### config.mk
export PLATFORM = ihp-sg13g2
export DESIGN_NAME = mem_access_stage
export DESIGN_NICKNAME = d
export VERILOG_FILES = /design/src/rtl/mem_pkg.sv /design/src/rtl/mem_wb_reg.sv /design/src/rtl/mem_access_stage.sv
export SDC_FILE = /design/constraint.sdc
export NUM_CORES = 1
export LEC_CHECK = 0
export BUFFER_PORTS_ARGS = -buffer_cell sg13g2_buf_4
export CORE_MARGIN = 25
export CORE_UTILIZATION = 46
export CTS_CLUSTER_SIZE = 5
export DETAILED_ROUTE_END_ITERATION = 6
export MAX_ROUTING_LAYER = Metal4
export PLACE_DENSITY = 0.84
export SLEW_MARGIN = 0
export SYNTH_ARGS = -nofsm -noshare
export SYNTH_HDL_FRONTEND = slang
export SYNTH_SLANG_ARGS = --single-unit
### constraint.sdc
create_clock -name clk -period 1 [get_ports clk]
set_clock_uncertainty 0.05 [all_clocks]
set_input_delay 0.15 -clock clk [delete_from_list [all_inputs] [get_ports clk]]
set_output_delay 0.15 -clock clk [all_outputs]
set_load 0.01 [all_outputs]
### src/rtl/mem_pkg.sv
// Shared definitions for the MEM stage: control-bit positions, FSM states
// and the MEM/WB payload record.
package mem_pkg;

  localparam int unsigned MEM_READ_BIT      = 1;
  localparam int unsigned MEM_WRITE_BIT     = 0;
  localparam int unsigned WB_MEM_TO_REG_BIT = 1;
  localparam int unsigned WB_REG_WRITE_BIT  = 0;
  localparam int unsigned REG_IDX_W         = 5;

  typedef enum logic {
    IDLE,
    ACCESS
  } state_e;

  typedef struct packed {
    logic                 valid;
    logic [1:0]           ctrl_wb;
    logic [31:0]          read_data;
    logic [31:0]          alu_result;
    logic [REG_IDX_W-1:0] write_reg;
    logic                 error;
  } memwb_t;

endpackage

### src/rtl/mem_wb_reg.sv
// MEM/WB pipeline register: loads when enabled, a bubble load clears the
// whole slot, and reset clears it synchronously.
module mem_wb_reg
  import mem_pkg::*;
(
  input  logic   clk,
  input  logic   rst_n,
  input  logic   load_en,
  input  logic   bubble,
  input  memwb_t d,
  output memwb_t q
);

  memwb_t slot_q, slot_d;

  always_comb begin
    slot_d = slot_q;
    if (load_en) begin
      slot_d = bubble ? memwb_t'('0) : d;
    end
  end

  always_ff @(posedge clk) begin
    if (!rst_n) begin
      slot_q <= '0;
    end else begin
      slot_q <= slot_d;
    end
  end

  assign q = slot_q;

endmodule

### src/rtl/mem_access_stage.sv
// Pipeline MEM stage with a req/ready data-memory port, access timeout and
// misalignment detection, feeding the MEM/WB register.
module mem_access_stage
  import mem_pkg::*;
#(
  parameter int unsigned TIMEOUT_CYCLES = 16
) (
  input  logic                 clk,
  input  logic                 rst_n,
  input  logic                 ex_valid,
  input  logic [1:0]           ex_control_mem,
  input  logic [1:0]           ex_control_wb,
  input  logic [31:0]          ex_alu_result,
  input  logic [31:0]          ex_write_data,
  input  logic [REG_IDX_W-1:0] ex_write_reg,
  output logic                 mem_stall,
  output logic                 dmem_req,
  output logic                 dmem_we,
  output logic [31:0]          dmem_addr,
  output logic [31:0]          dmem_wdata,
  input  logic [31:0]          dmem_rdata,
  input  logic                 dmem_ready,
  output logic                 mem_valid,
  output logic [1:0]           mem_control_wb,
  output logic [31:0]          mem_read_data,
  output logic [31:0]          mem_alu_result,
  output logic [REG_IDX_W-1:0] mem_write_reg,
  output logic                 mem_error
);

  localparam logic [7:0] LAST_CNT = 8'(TIMEOUT_CYCLES - 1);

  state_e               state_q, state_d;
  logic [7:0]           cnt_q, cnt_d;
  logic                 req_q, req_d;
  logic                 we_q, we_d;
  logic                 is_read_q, is_read_d;
  logic [31:0]          addr_q, addr_d;
  logic [31:0]          wdata_q, wdata_d;
  logic [1:0]           ctrl_wb_q, ctrl_wb_d;
  logic [REG_IDX_W-1:0] wreg_q, wreg_d;

  logic   is_read, is_write, is_mem, misaligned, stall;
  logic   wb_load, wb_bubble;
  memwb_t wb_d, wb_q;

  always_comb begin
    is_read    = ex_control_mem[MEM_READ_BIT];
    is_write   = ex_control_mem[MEM_WRITE_BIT];
    is_mem     = ex_valid & (is_read | is_write);
    misaligned = is_mem & (ex_alu_result[1:0] != 2'b00);

    state_d   = state_q;
    cnt_d     = cnt_q;
    req_d     = req_q;
    we_d      = we_q;
    is_read_d = is_read_q;
    addr_d    = addr_q;
    wdata_d   = wdata_q;
    ctrl_wb_d = ctrl_wb_q;
    wreg_d    = wreg_q;
    stall     = 1'b0;
    wb_load   = 1'b0;
    wb_bubble = 1'b0;
    wb_d      = '0;

    unique case (state_q)
      IDLE: begin
        wb_load = 1'b1;
        if (is_mem && !misaligned) begin
          // Both control bits set is a read, so we only when write-only.
          stall     = 1'b1;
          wb_bubble = 1'b1;
          state_d   = ACCESS;
          cnt_d     = '0;
          req_d     = 1'b1;
          we_d      = is_write & ~is_read;
          is_read_d = is_read;
          addr_d    = ex_alu_result;
          wdata_d   = ex_write_data;
          ctrl_wb_d = ex_control_wb;
          wreg_d    = ex_write_reg;
        end else begin
          wb_d.valid      = ex_valid;
          wb_d.ctrl_wb    = ex_control_wb;
          wb_d.alu_result = ex_alu_result;
          wb_d.write_reg  = ex_write_reg;
          wb_d.error      = misaligned;
          if (misaligned) begin
            wb_d.ctrl_wb[WB_REG_WRITE_BIT] = 1'b0;
          end
        end
      end

      ACCESS: begin
        wb_d.valid      = 1'b1;
        wb_d.ctrl_wb    = ctrl_wb_q;
        wb_d.alu_result = addr_q;
        wb_d.write_reg  = wreg_q;
        if (dmem_ready) begin
          wb_load        = 1'b1;
          wb_d.read_data = is_read_q ? dmem_rdata : '0;
          req_d          = 1'b0;
          state_d        = IDLE;
        end else if (cnt_q == LAST_CNT) begin
          // Abort: the held instruction retires with its register write killed.
          wb_load                        = 1'b1;
          wb_d.ctrl_wb[WB_REG_WRITE_BIT] = 1'b0;
          wb_d.error                     = 1'b1;
          req_d                          = 1'b0;
          state_d                        = IDLE;
        end else begin
          stall = 1'b1;
          cnt_d = cnt_q + 8'd1;
        end
      end

      default: begin
        state_d = IDLE;
        req_d   = 1'b0;
      end
    endcase
  end

  always_ff @(posedge clk) begin
    if (!rst_n) begin
      state_q   <= IDLE;
      cnt_q     <= '0;
      req_q     <= 1'b0;
      we_q      <= 1'b0;
      is_read_q <= 1'b0;
      addr_q    <= '0;
      wdata_q   <= '0;
      ctrl_wb_q <= '0;
      wreg_q    <= '0;
    end else begin
      state_q   <= state_d;
      cnt_q     <= cnt_d;
      req_q     <= req_d;
      we_q      <= we_d;
      is_read_q <= is_read_d;
      addr_q    <= addr_d;
      wdata_q   <= wdata_d;
      ctrl_wb_q <= ctrl_wb_d;
      wreg_q    <= wreg_d;
    end
  end

  mem_wb_reg u_mem_wb_reg (
    .clk     (clk),
    .rst_n   (rst_n),
    .load_en (wb_load),
    .bubble  (wb_bubble),
    .d       (wb_d),
    .q       (wb_q)
  );

  assign mem_stall      = stall & rst_n;
  assign dmem_req       = req_q;
  assign dmem_we        = we_q;
  assign dmem_addr      = addr_q;
  assign dmem_wdata     = wdata_q;
  assign mem_valid      = wb_q.valid;
  assign mem_control_wb = wb_q.ctrl_wb;
  assign mem_read_data  = wb_q.read_data;
  assign mem_alu_result = wb_q.alu_result;
  assign mem_write_reg  = wb_q.write_reg;
  assign mem_error      = wb_q.error;

endmodule

* Word level (Yosys, flattened, before mapping)
Index checks and enable logic that the tools add are counted.
Cells by class: add/subtract/negate cells 1, eq/ne operators 5, muxes and demuxes 28, bitwise operators 7, reduce and logical (&&, ||, !) cells 6
Operators by type and width (number):
- 32-bit 2-to-1 mux | 3
- 38-bit one-hot mux with 2 select lines | 1
- 73-bit 2-to-1 mux | 1
- 38-bit 2-to-1 mux | 1
- 8-bit 2-to-1 mux | 3
- 8-bit one-hot mux with 2 select lines | 1
- 1-bit 2-to-1 mux | 13
- 8-bit by 1-bit adder with 8-bit output, second input constant | 1
- 8-bit by 4-bit equality test with 1-bit output, second input constant | 1
- 2-bit inequality test, second input constant | 3
- 1-bit one-hot mux with 2 select lines | 3
- 3-bit one-hot mux with 2 select lines | 1
- 1-bit bitwise AND | 4
- 2-bit AND reduction | 2
- 3-bit 2-to-1 mux | 1
- 3-bit by 2-bit inequality test with 1-bit output, second input constant | 1
- 3-bit AND reduction | 1
- 1-bit inverter | 2
- 2-bit nonzero test | 1
- 1-bit logical AND | 1
- 1-bit logical NOT | 1
- 1-bit OR | 1
Storage, ports and cells: flip-flop bits (word level) 156, input bits 109, output and inout bits 140, word-level logic and storage cells 62

* Logic depth before layout (Yosys ltp)
Gate-level depths: netlist (run 1).
depth in word-level cells 8, mapped depth 8, depth with buffers taken out 5

* Hierarchy
A second synthesis (run 1) with hierarchy kept.
Unflattened totals: cells, all modules 878, area total of the unflattened synthesis 14642.2 um^2
Modules (own cells, without submodules):
- mem_access_stage | instances 1, cells an instance 551, area each 8411.6 um^2, seq. area each 4066.1 um^2
- mem_wb_reg | instances 1, cells an instance 327, area each 6230.6 um^2, seq. area each 3576.2 um^2

* Worst setup path before layout (run 1)
Ideal clock, no wire load.
path kind register to register, start register cnt_q[1], end register u_mem_wb_reg.slot_q (netlist bit u_mem_wb_reg.q[54]), setup time 0.124 ns, arrival time 0.887 ns, required time 0.826 ns, slack -0.061 ns, stages on the path, launching flop included 9, buffers on the path 4, period minus slack after synthesis 1.061 ns, cells stage by stage dfrbpq_1 and4_1 buf_2 a21oi_1 buf_4 buf_8 buf_4 a22oi_1 nor2_1
Between the ends: cells in the longest elaborated chain, start to end 4
Ends and longest elaborated chain:
- start: declaration | line mem_access_stage.sv:34 | logic [7:0] cnt_q, cnt_d;
- start signal: assignment | line mem_access_stage.sv:138 | cnt_q <= cnt_d;
- 8-bit by 4-bit equality test with 1-bit output | line mem_access_stage.sv:105 | end else if (cnt_q == LAST_CNT) begin
- 1-bit 2-to-1 mux | line mem_access_stage.sv:105
- 1-bit 2-to-1 mux | line mem_access_stage.sv:100 | if (dmem_ready) begin
- 1-bit one-hot mux with 2 select lines | line mem_access_stage.sv:67 | unique case (state_q)
- end signal: assignment | line mem_wb_reg.sv:27 | slot_q <= slot_d;
- end: declaration | line mem_wb_reg.sv:14 | memwb_t slot_q, slot_d;
No other way between the ends. A chain may end at the register's enable or synchronous reset.

* Final worst setup path (run 1)
start register cnt_q[4], end output port mem_stall
Between the ends: cells in the longest elaborated chain, start to end 5
Ends and longest elaborated chain:
- 8-bit by 4-bit equality test with 1-bit output | line mem_access_stage.sv:105
- 1-bit 2-to-1 mux | line mem_access_stage.sv:105
- 1-bit 2-to-1 mux | line mem_access_stage.sv:100
- 1-bit one-hot mux with 2 select lines | line mem_access_stage.sv:67
- 1-bit bitwise AND | line mem_access_stage.sv:158 | assign mem_stall = stall & rst_n;
- end: declaration | line mem_access_stage.sv:16 | output logic mem_stall,
No other way between the ends.

==> qor.log, run 1 <==
INFO  clock_tree     ctsLongestPathBuffers=3
INFO  clock_tree     cts_root_buffer=buf_8
INFO  setup_path     cp_max_fanout=2
INFO  pwr            leakagePower=539nW
INFO  grt            antenna_found_initial=0
INFO  timing         post-route-worst-setup-slack=-0.381ns
INFO  placement      gp_congestion=0.693
INFO  logic_synthesis ys.warnings.count=1
INFO  logic_synthesis share_of_synthesized_cell_area_in_and_or_nand_and_nor_gates=16.1%
INFO  grt            grt.total_usage=15.5%
INFO  setup_path     critical_path.reg2reg.startpoint=cnt_q[4]$_SDFFE_PN0P_
INFO  clock_tree     htree_num_levels=5
INFO  worst_hold_path timing.hold.worst.class=input port to flop
INFO  floorplanning  die_w=215µm
INFO  floorplanning  placementRows=43
INFO  placement      place_ws=-0.300ns
INFO  routing        via_count=7640
INFO  logic_synthesis syn-cell-area=12600µm²
INFO  clock_tree     tritoncts=built
INFO  cells_and_area final_area=22800µm²
INFO  cells_and_area postLayoutCoreUtil=85.2%
INFO  logic_synthesis synth_commonest_cells=181 x nand2_1, 156 x dfrbpq_1, 116 x a21oi_1
INFO  cells_and_area antenna_cells=0
INFO  logic_synthesis unique_masters_post_synth=29
INFO  routing        via_count_normalized_by_instance_count=5.71
INFO  timing         max_slew_margin=90.7%
INFO  setup_path     critPathKind=flop to output pin
INFO  grt            grt_max_degree=17
INFO  logic_synthesis synth_compound_area_share=14.9%
INFO  cells_and_area nFillCells=765
INFO  setup_path     critPathSlowestCell=dfrbpq_2
INFO  outcome        failed_checks=fanout limit, setup timing
INFO  cells_and_area num-nets-final=1445
INFO  setup_path     beginning_of_the_critical_path=cnt_q[4]$_SDFFE_PN0P_
INFO  setup_path     critical_path.max_stage_delay=0.18ns
INFO  logic_synthesis yosysSeqAreaShare=60.8%
INFO  timing         rsz0062_at_grt=true
INFO  floorplanning  boundaryPins=249
INFO  cells_and_area final_layout_size_suffix_gt1_share=39.7%
INFO  clock_tree     cts-buffers-inserted=49
INFO  timing         setup_viol=155
INFO  worst_hold_path timing.hold.worst.start=rst_n
INFO  floorplanning  start_util=47.0%
INFO  setup_path     ff2ff_path_depth=8
INFO  floorplanning  placeableCoreArea=26800µm²
INFO  floorplanning  die-area=46300µm²
INFO  routing        routed_wl=42500µm
INFO  timing         timing_worst_slew_pin_value=0.234ns
INFO  grt            number_of_global_route_vias_before_repair=7420
INFO  clock_tree     clk_transition_reported_paths=0.02ns
INFO  routing        route.detailed.drc=0
INFO  timing         max_fanout_violation_count=1
INFO  setup_path     cp.arrival=1.18ns
INFO  setup_path     path_cells=nor4_2 > buf_2 > a21oi_2 > nand2b_2 > and2_1 > buf_4
INFO  outcome        status=finished, violations left
INFO  setup_path     crit_required=0.80ns
INFO  pwr            vdd.ir_drop.worst=12700µV
INFO  logic_synthesis synth_comb_area_leader=simple AND/OR/NAND/NOR gates
INFO  floorplanning  taps=0
INFO  clock_tree     clkSinkCount=156
INFO  logic_synthesis post-synth-top-area-cell=dfrbpq_1
INFO  worst_hold_path worstHoldPathCells=4
INFO  logic_synthesis ys_top_cells_by_area=dfrbpq_1 61%, nand2_1 10%, a21oi_1 8.4%
INFO  timing         final.period_utilization=138%
INFO  timing         report.final.hold_viol_count=0
INFO  logic_synthesis yosys_most_used_dff=dfrbpq_1
INFO  floorplanning  fp.dieH=215µm
INFO  routing        drt-wirelength-per-cell=31.7µm
INFO  timing         max_freq=724MHz
INFO  logic_synthesis yosysMostFrequentCell=nand2_1
INFO  logic_synthesis muxShareOfSynthArea=0.433%
INFO  routing        first_pass_iters=5
INFO  timing         maxSlewViolCount=0
INFO  timing         period_needed=1.38ns
INFO  cells_and_area area_growth_from_synthesis_to_final_layout=81.4%
INFO  logic_synthesis yosys_register_bits=156
INFO  setup_path     critPathLaunchType=flop
INFO  timing         whs=0.0420ns
INFO  logic_synthesis postSynthCellCount=678
INFO  placement      place.port_buffers=248
INFO  job            max_cap_violations=0
INFO  setup_path     critical_path.endpoint_type=output pin
INFO  grt            aggregate_global_routing_overflow=0
INFO  routing        drtAntennaViolNets=0
INFO  placement      dpl_cell_area=18200µm²
INFO  logic_synthesis avgSynthCellArea=18.5µm²
INFO  logic_synthesis post_synth_xor_area_fraction=0.462%
INFO  grt            grt_first_pass_wirelength=57800µm
INFO  clock_tree     clock_latency=0.37ns
INFO  pwr            p_per_area=755nW/µm²
INFO  placement      hpwl=26500µm
INFO  routing        detail_route.iter0.violations=690
INFO  logic_synthesis yosys.area.top_type_share=60.8%
INFO  timing         setup_tns=-26.56ns
flip-flops by register name, summed over array words and instances (netlist names):
signal	cells
cnt_q	8
ctrl_wb_q	2
dmem_addr	32
dmem_req	1
dmem_wdata	32
dmem_we	1
is_read_q	1
state_q	1
u_mem_wb_reg.q	73
wreg_q	5
through the flow:
stage,instances,power (W)
floorplan,833,0.00920
global placement,1155,0.00983
detailed placement,1155,0.00985
CTS,1322,0.0170
global route,1339,0.0176
finish,1339,0.0172
layout make-up:
| cell class | instances | area, µm² | share of cell area, % |
|---|---|---|---|
| clock buffer | 50 | 1510 | 6.63 |
| clock inverter | 4 | 21.8 | 0.0955 |
| inverter | 4 | 27.2 | 0.119 |
| multi-input combinational | 459 | 4590 | 20.2 |
| sequential | 156 | 7650 | 33.6 |
| tie | 156 | 1130 | 4.97 |
| timing repair buffer | 510 | 7850 | 34.5 |
timing repair:
item                                   in CTS  in global routing
endpoints found under the hold margin     139                  0
setup buffers                              10                 24
setup endpoints to repair                 146                149
pin swaps                                   3                 54
hold buffers                              103                  0
gates resized for setup                    16                172
kinds of logic (layout without fill, tap and decap cells):
logic type | count (synthesis) | count (layout)
simple gates | 260 | 260
buf+inv | 62 | 568
xor+xnor | 4 | 4
other cells | 1 | 156
flops | 156 | 156
compound gates | 192 | 192
mux | 3 | 3
critical path: cells and delay by family, from the launching register on:
kind | cells | cell delay, ns
AND/OR/NAND/NOR | 3 | 0.36
buffers and inverters | 2 | 0.21
flip-flops | 1 | 0.18
AO/OA/AOI/OAI | 1 | 0.06
layout by cell type (no fill, tap or decap), types with 54 or more instances in the layout:
| cell type | count |
|---|---|
| a21oi_2 | 62 |
| buf_8 | 73 |
| a22oi_1 | 70 |
| nand2_1 | 117 |
| buf_1 | 67 |
| dfrbpq_1 | 151 |
| a21oi_1 | 54 |
| buf_4 | 257 |
| tiehi | 156 |
| nand2_2 | 65 |
| dlygate4sd3_1 | 103 |
where the power goes:
group          switching [W]  internal (W)
clock network        0.00215       0.00476
registers          0.0000867       0.00867
logic               0.000647      0.000896
metal layers:
metal,vias to the layer above,wire length (µm),GRT usage (%)
Metal1,3620,-,-
Metal2,3630,23800,31.0
Metal3,390,15700,14.8
Metal4,0,2920,0.754
Metal5,-,0,-
path summary, 6_finish.rpt:
path / end / slack [ns]
worst min-delay path: u_mem_wb_reg.q[71]$_SDFFE_PN0P_ / 0.04
worst max-delay path: mem_stall / -0.38
worst max register to register: u_mem_wb_reg.q[12]$_SDFFE_PN0P_ / -0.37
worst min register to register: dmem_addr[0]$_SDFFE_PN0P_ / 0.25
Note: power is estimated with default switching activity, not from simulation.
==> run 2: changes to the inputs <==
--- a/config.mk
+++ b/config.mk
@@ -5,13 +5,14 @@
 export SDC_FILE = /design/constraint.sdc
 export NUM_CORES = 1
 export LEC_CHECK = 0
+export ABC_AREA = 1
 export BUFFER_PORTS_ARGS = -buffer_cell sg13g2_buf_4
+export CAP_MARGIN = 30
 export CORE_MARGIN = 25
-export CORE_UTILIZATION = 46
-export CTS_CLUSTER_SIZE = 5
+export CORE_UTILIZATION = 47
 export DETAILED_ROUTE_END_ITERATION = 6
 export MAX_ROUTING_LAYER = Metal4
-export PLACE_DENSITY = 0.84
+export PLACE_DENSITY = 0.85
 export SLEW_MARGIN = 0
 export SYNTH_ARGS = -nofsm -noshare
 export SYNTH_HDL_FRONTEND = slang
==> qor.log, run 2 <==
INFO  outcome        status=finished, violations left
INFO  outcome        failed_checks=fanout limit, setup timing
INFO  logic_synthesis syn-cell-area=12900µm²
INFO  floorplanning  placementRows=43
INFO  logic_synthesis post-synth-top-area-cell=dfrbpq_1
INFO  timing         post-route-worst-setup-slack=-0.378ns
INFO  clock_tree     htree_num_levels=5
INFO  routing        route.layer.metal2.wl=28100µm
INFO  timing         maxSlewViolCount=0
INFO  routing        drt-wirelength-per-cell=36.4µm
INFO  logic_synthesis ys.warnings.count=1
INFO  routing        drtAntennaViolNets=0
INFO  routing        via_count_normalized_by_instance_count=6.29
INFO  timing         timing_worst_slew_pin_value=0.299ns
INFO  grt            grt.total_usage=17.3%
INFO  timing         max_fanout_violation_count=1
INFO  timing         max_slew_margin=88.1%
INFO  floorplanning  die_w=216µm
INFO  routing        metal4RoutedLength=6570µm
INFO  setup_path     critical_path.reg2reg.startpoint=cnt_q[1]$_SDFFE_PN0P_
INFO  pwr            intPower=0.0145W
INFO  cells_and_area area_growth_from_synthesis_to_final_layout=89.6%
INFO  routing        first_pass_iters=5
INFO  setup_path     critPathSlowestCell=dfrbpq_2
INFO  logic_synthesis yosysMostFrequentCell=nand2_1
INFO  cells_and_area layout.cells.most_common=buf_4
INFO  timing         setup_viol=145
INFO  logic_synthesis postSynthCellCount=807
INFO  pwr            power.switching_fraction=18.8%
INFO  routing        route.detailed.drc=0
INFO  timing         final.period_utilization=138%
INFO  clock_tree     clk_transition_reported_paths=0.03ns
INFO  clock_tree     tritoncts=built
INFO  logic_synthesis unique_masters_post_synth=25
INFO  setup_path     critPathKind=flop to output pin
INFO  job            max_cap_violations=0
INFO  setup_path     critical_path.max_stage_delay=0.20ns
INFO  routing        detail_route.iter0.violations=1020
INFO  setup_path     path_cells=nand2_2 > nor3_2 > nand2_2 > nand2_2 > nand2_2 > inv_4 > nor2_2 > buf_4
INFO  cells_and_area final_cell_mix=248 x buf_4, 156 x tiehi, 152 x dfrbpq_1, 113 x o21ai_1, 101 x dlygate4sd3_1
INFO  setup_path     cp.arrival=1.18ns
INFO  grt            grt_max_degree=17
INFO  timing         rsz0062_at_grt=true
INFO  pwr            leakagePower=500nW
INFO  placement      dpl_cell_area=18800µm²
INFO  pwr            vdd.ir_drop.worst=10700µV
INFO  grt            aggregate_global_routing_overflow=0
INFO  setup_path     critical_path.endpoint_type=output pin
INFO  clock_tree     ctsLongestPathBuffers=3
INFO  placement      place.port_buffers=248
INFO  logic_synthesis yosys.area.top_type_share=59.0%
INFO  floorplanning  taps=0
INFO  pwr            p_per_area=729nW/µm²
INFO  logic_synthesis synth_commonest_cells=157 x nand2_1, 156 x dfrbpq_1, 149 x a21oi_1
INFO  routing        routed_wl=53700µm
INFO  cells_and_area postLayoutCoreUtil=91.5%
INFO  cells_and_area final_layout_size_suffix_gt1_share=39.0%
INFO  logic_synthesis yosys_most_used_dff=dfrbpq_1
INFO  worst_hold_path timing.hold.worst.start=rst_n
INFO  timing         period_needed=1.38ns
INFO  pwr            sequentialPowerShare=49.4%
INFO  setup_path     beginning_of_the_critical_path=cnt_q[1]$_SDFFE_PN0P_
INFO  setup_path     cp_max_fanout=3
INFO  clock_tree     clkSinkCount=156
INFO  pwr            switching_power=0.00337W
INFO  floorplanning  placeableCoreArea=26800µm²
INFO  setup_path     crit_required=0.80ns
INFO  setup_path     r2r_setup_slack=-0.36ns
INFO  clock_tree     cts_root_buffer=buf_8
INFO  cells_and_area final_area=24500µm²
INFO  cells_and_area antenna_cells=0
INFO  pwr            totalPowerFinal=0.0179W
INFO  placement      gp_congestion=0.695
INFO  floorplanning  fp.dieH=216µm
INFO  grt            number_of_global_route_vias_before_repair=8252
INFO  timing         whs=0.0676ns
INFO  logic_synthesis yosys_register_bits=156
INFO  clock_tree     cts-buffers-inserted=49
INFO  grt            grt_first_pass_wirelength=64400µm
INFO  setup_path     path_delay_family=simple AND/OR/NAND/NOR gates
INFO  timing         max_freq=726MHz
INFO  setup_path     critPathLaunchType=flop
INFO  setup_path     critical_path.n_buffers_inverters=2
INFO  logic_synthesis yosysSeqAreaShare=59.0%
INFO  worst_hold_path timing.hold.worst.class=input port to flop
INFO  cells_and_area num-nets-final=1583
INFO  pwr            clkPwrFrac=39.8%
INFO  floorplanning  die-area=46600µm²
INFO  routing        via_count=9290
INFO  cells_and_area largest_register_ffs=73
INFO  pwr            share_comb_of_total_power=10.7%
INFO  timing         setup_tns=-33.30ns
INFO  logic_synthesis avgSynthCellArea=16.0µm²
INFO  setup_path     worst_path_most_repeated_cell=nand2_2
INFO  floorplanning  start_util=48.2%
INFO  cells_and_area nFillCells=559
INFO  clock_tree     clock_latency=0.37ns
INFO  placement      hpwl=27800µm
INFO  grt            antenna_found_initial=0
INFO  routing        metal3_length=19000µm
INFO  floorplanning  boundaryPins=249
INFO  logic_synthesis ys_top_cells_by_area=dfrbpq_1 59%, a21oi_1 10%, nand2_1 8.8%
INFO  timing         report.final.hold_viol_count=0
[run 2: changes by cell type after synthesis, moves of 4 or more]
cell	before	now
a21oi_1	116	149
a22oi_1	70	1
buf_1	17	39
buf_8	23	4
inv_1	4	88
nand2_1	181	157
nand2_2	1	5
nand3_1	3	38
nand3b_1	4	0
nor2_1	47	19
o21ai_1	6	113
[run 2: layout make-up]
class | count | area, µm² | share of cell area (%)
repair buffers | 522 | 8800 | 35.8
flip-flops and latches | 156 | 7650 | 31.2
multi-input cells | 497 | 4890 | 19.9
clock buffers | 49 | 1500 | 6.13
tie cells | 156 | 1130 | 4.61
inverters | 92 | 553 | 2.25
clock inverters | 4 | 21.8 | 0.0887
[run 2: metrics by stage]
stage / cells / worst slack (ns)
final: 1476 / -0.378
after global routing: 1476 / -0.479
after CTS: 1451 / -0.323
after detailed placement: 1288 / -0.307
after global placement: 1287 / -0.151
after floorplan: 962 / 0.00110
[run 2: worst paths after layout]
| check | to | depth (start not counted) |
|---|---|---|
| min reg2reg | u_mem_wb_reg.q[62]$_SDFFE_PN0P_ | 2 |
| max reg2reg | u_mem_wb_reg.q[30]$_SDFFE_PN0P_ | 12 |
| max | mem_stall | 8 |
| min | cnt_q[6]$_SDFFE_PN0P_ | 4 |
[run 2: worst min-delay path: stages]
cell     delay [ns]
buf_4          0.07
buf_1          0.14
nand2_2        0.07
a21oi_1        0.03
[run 2: timing repair]
item	in CTS	in global routing
endpoints found under the setup margin	96	157
setup buffers	34	30
pin swaps	36	41
hold buffers	101	0
hold endpoints to repair	132	0
resized for setup	98	189
[run 2: power groups by stage]
stage / Sequential [W] / Combinational, W / Clock (W)
after floorplan: 0.00891 / 0.000416 / 0
after global placement: 0.00888 / 0.00120 / 0
after detailed placement: 0.00889 / 0.00123 / 0
after CTS: 0.00883 / 0.00156 / 0.00690
after global routing: 0.00886 / 0.00203 / 0.00739
final: 0.00885 / 0.00192 / 0.00713
[run 2: cells by family after synthesis]
logic type             synth area share (%)
AO/OA/AOI/OAI                          18.4
buffers and inverters                  8.28
flip-flops                             59.0
other                                0.0561
AND/OR/NAND/NOR                        14.2
[run 2: layer usage]
| layer | global-route usage, % | part of all wire [%] | up-vias |
|---|---|---|---|
| Metal2 | 35.8 | 52 | 4564 |
| Metal5 | - | 0 | - |
| Metal3 | 15.6 | 35 | 766 |
| Metal4 | 1.10 | 12 | 0 |
| Metal1 | - | - | 3960 |
==> run 3: changes to the inputs <==
--- a/config.mk
+++ b/config.mk
@@ -9,10 +9,10 @@
 export BUFFER_PORTS_ARGS = -buffer_cell sg13g2_buf_4
 export CAP_MARGIN = 30
 export CORE_MARGIN = 25
-export CORE_UTILIZATION = 47
+export CORE_UTILIZATION = 43
 export DETAILED_ROUTE_END_ITERATION = 6
 export MAX_ROUTING_LAYER = Metal4
-export PLACE_DENSITY = 0.85
+export PLACE_DENSITY = 0.75
 export SLEW_MARGIN = 0
 export SYNTH_ARGS = -nofsm -noshare
 export SYNTH_HDL_FRONTEND = slang
==> qor.log, run 3 (synthesis gave the netlist of run 2 again) <==
INFO  outcome        status=finished, violations left
INFO  outcome        failed_checks=fanout limit, setup timing
INFO  timing         post-route-worst-setup-slack=-0.279ns
INFO  clock_tree     clkSinkCount=156
INFO  placement      place_ws=-0.310ns
INFO  timing         setup_viol=119
INFO  setup_path     cp.arrival=1.47ns
INFO  routing        routed_wl=40000µm
INFO  timing         rsz0062_at_grt=true
INFO  clock_tree     ctsLongestPathBuffers=3
INFO  setup_path     critical_path.endpoint_type=flop
INFO  cells_and_area final_layout_size_suffix_gt1_share=31.0%
INFO  timing         report.final.hold_viol_count=0
INFO  routing        first_pass_iters=5
INFO  cells_and_area area_growth_from_synthesis_to_final_layout=78.5%
INFO  floorplanning  die_w=224µm
INFO  setup_path     crit_required=1.19ns
INFO  clock_tree     clock_latency=0.37ns
INFO  cells_and_area num-nets-final=1582
INFO  floorplanning  die-area=50000µm²
INFO  timing         timing_worst_slew_pin_value=0.214ns
INFO  floorplanning  fp.dieH=224µm
INFO  timing         final.period_utilization=128%
INFO  setup_path     critical_path.reg2reg.startpoint=cnt_q[0]$_SDFFE_PN0P_
INFO  cells_and_area postLayoutCoreUtil=78.6%
INFO  timing         period_needed=1.28ns
INFO  pwr            leakagePower=659nW
INFO  grt            aggregate_global_routing_overflow=0
INFO  setup_path     ff2ff_path_depth=12
INFO  timing         max_freq=782MHz
INFO  cells_and_area antenna_cells=0
INFO  timing         maxSlewViolCount=0
INFO  setup_path     path_delay_family=buffers and inverters
INFO  routing        via_count_normalized_by_instance_count=5.30
INFO  clock_tree     tritoncts=built
INFO  floorplanning  placeableCoreArea=29400µm²
INFO  clock_tree     cts_root_buffer=buf_8
INFO  routing        drtAntennaViolNets=0
INFO  cells_and_area layout.cells.most_common=buf_4
INFO  placement      hpwl=27300µm
INFO  worst_hold_path worstHoldEndpoint=state_q$_SDFF_PN0_
INFO  worst_hold_path timing.hold.worst.class=input port to flop
INFO  job            max_cap_violations=0
INFO  pwr            p_per_area=752nW/µm²
INFO  pwr            vdd.ir_drop.worst=10600µV
INFO  floorplanning  start_util=44.0%
INFO  routing        route.detailed.drc=0
INFO  clock_tree     cts-buffers-inserted=49
INFO  floorplanning  boundaryPins=249
INFO  cells_and_area final_cell_mix=257 x buf_4, 156 x tiehi, 152 x dfrbpq_1, 149 x nand2_1, 134 x a21oi_1
INFO  routing        drt-wirelength-per-cell=27.1µm
INFO  setup_path     critical_path.max_stage_delay=0.18ns
INFO  setup_path     cp_max_fanout=8
INFO  setup_path     regToRegEndpoint=u_mem_wb_reg.q[60]$_SDFFE_PN0P_
INFO  clock_tree     clk_transition_reported_paths=0.03ns
INFO  floorplanning  taps=0
INFO  timing         max_fanout_violation_count=1
INFO  worst_hold_path timing.hold.worst.start=rst_n
INFO  worst_hold_path worstHoldPathCells=3
INFO  setup_path     critical_path.n_buffers_inverters=6
INFO  placement      gp_congestion=0.682
INFO  routing        detail_route.iter0.violations=450
INFO  grt            antenna_found_initial=0
INFO  setup_path     r2r_setup_slack=-0.28ns
INFO  timing         max_slew_margin=91.5%
INFO  floorplanning  placementRows=45
INFO  placement      place.port_buffers=248
INFO  setup_path     critPathSlowestCell=dfrbpq_2
INFO  grt            number_of_global_route_vias_before_repair=8055
INFO  setup_path     critPathKind=flop to flop
INFO  cells_and_area largest_register_ffs=73
INFO  timing         whs=0.0219ns
INFO  grt            grt_first_pass_wirelength=58600µm
INFO  grt            grt.total_usage=14.2%
INFO  clock_tree     htree_num_levels=5
INFO  setup_path     path_cells=nand2_2 > nor3_2 > nand2_2 > nand2_2 > buf_1 > buf_8 > inv_4 > buf_8 > buf_1 > buf_8 > nand2_1 > a21oi_1
INFO  grt            grt_max_degree=17
INFO  routing        via_count=7821
INFO  setup_path     critPathLaunchType=flop
==> run 3: cell types whose count changed in the layout (fill, tap and decap cells not counted), sizes merged <==
cell / previous run / this run
buf: 470 / 469
dlygate4sd3: 101 / 102
==> run 3: worst max path at each step <==
stage | startpoint | endpoint | slack, ns | cells past startpoint
global placement | ex_control_mem[1] | dmem_wdata[5]$_SDFFE_PN0P_ | -0.15 | 9
finish | cnt_q[0]$_SDFFE_PN0P_ | u_mem_wb_reg.q[60]$_SDFFE_PN0P_ | -0.28 | 12
global route | cnt_q[6]$_SDFFE_PN0P_ | u_mem_wb_reg.q[60]$_SDFFE_PN0P_ | -0.35 | 13
detailed placement | ex_control_mem[1] | dmem_wdata[29]$_SDFFE_PN0P_ | -0.31 | 10
CTS | cnt_q[0]$_SDFFE_PN0P_ | mem_stall | -0.32 | 8
floorplan | cnt_q[1]$_SDFFE_PN0P_ | cnt_q[5]$_SDFFE_PN0P_ | 0.001 | 8
==> run 3: tightest hold or removal path: stages <==
cell    delay (ns)
buf_4         0.08
inv_1         0.11
nor2_1        0.06
==> run 3: routing by layer <==
layer | track usage, % | wire [µm]
Metal2 | 27.4 | 22200
Metal3 | 14.0 | 15200
Metal4 | 1.11 | 2480
Metal5 | - | 0
==> run 3: cell type report <==
cell class / instances / area (µm²)
Sequential cell: 156 / 7650
Tie cell: 156 / 1130
Clock inverter: 4 / 21.8
Inverter: 92 / 535
Clock buffer: 50 / 1510
Fill cell: 1106 / 6280
Timing Repair Buffer: 521 / 7900
Multi-Input combinational cell: 497 / 4370
==> run 3: report_power, final <==
group | total [W] | internal, W | switching, W
sequential | 0.00883 | 0.00874 | 0.0000904
combinational | 0.00166 | 0.000954 | 0.000705
clock | 0.00689 | 0.00476 | 0.00213
==> run 3: stage by stage <==
stage                     power [W]  instance area, µm²  std cells  TNS (ns)
after floorplan             0.00933               14100        962         0
after global placement       0.0101               18800       1291    -13.48
after detailed placement     0.0101               18900       1296    -21.49
after CTS                    0.0173               22500       1463    -16.90
after global routing         0.0179               23100       1476    -22.01
final                        0.0174               23100       1476    -14.78
==> run 3: repair_timing <==
item | CTS | global route
endpoints found under the hold margin | 130 | 0
gates resized for setup | 42 | 67
setup buffers | 11 | 16
endpoints found under the setup margin | 99 | 126
hold buffers | 102 | 0
pin swaps | 12 | 13
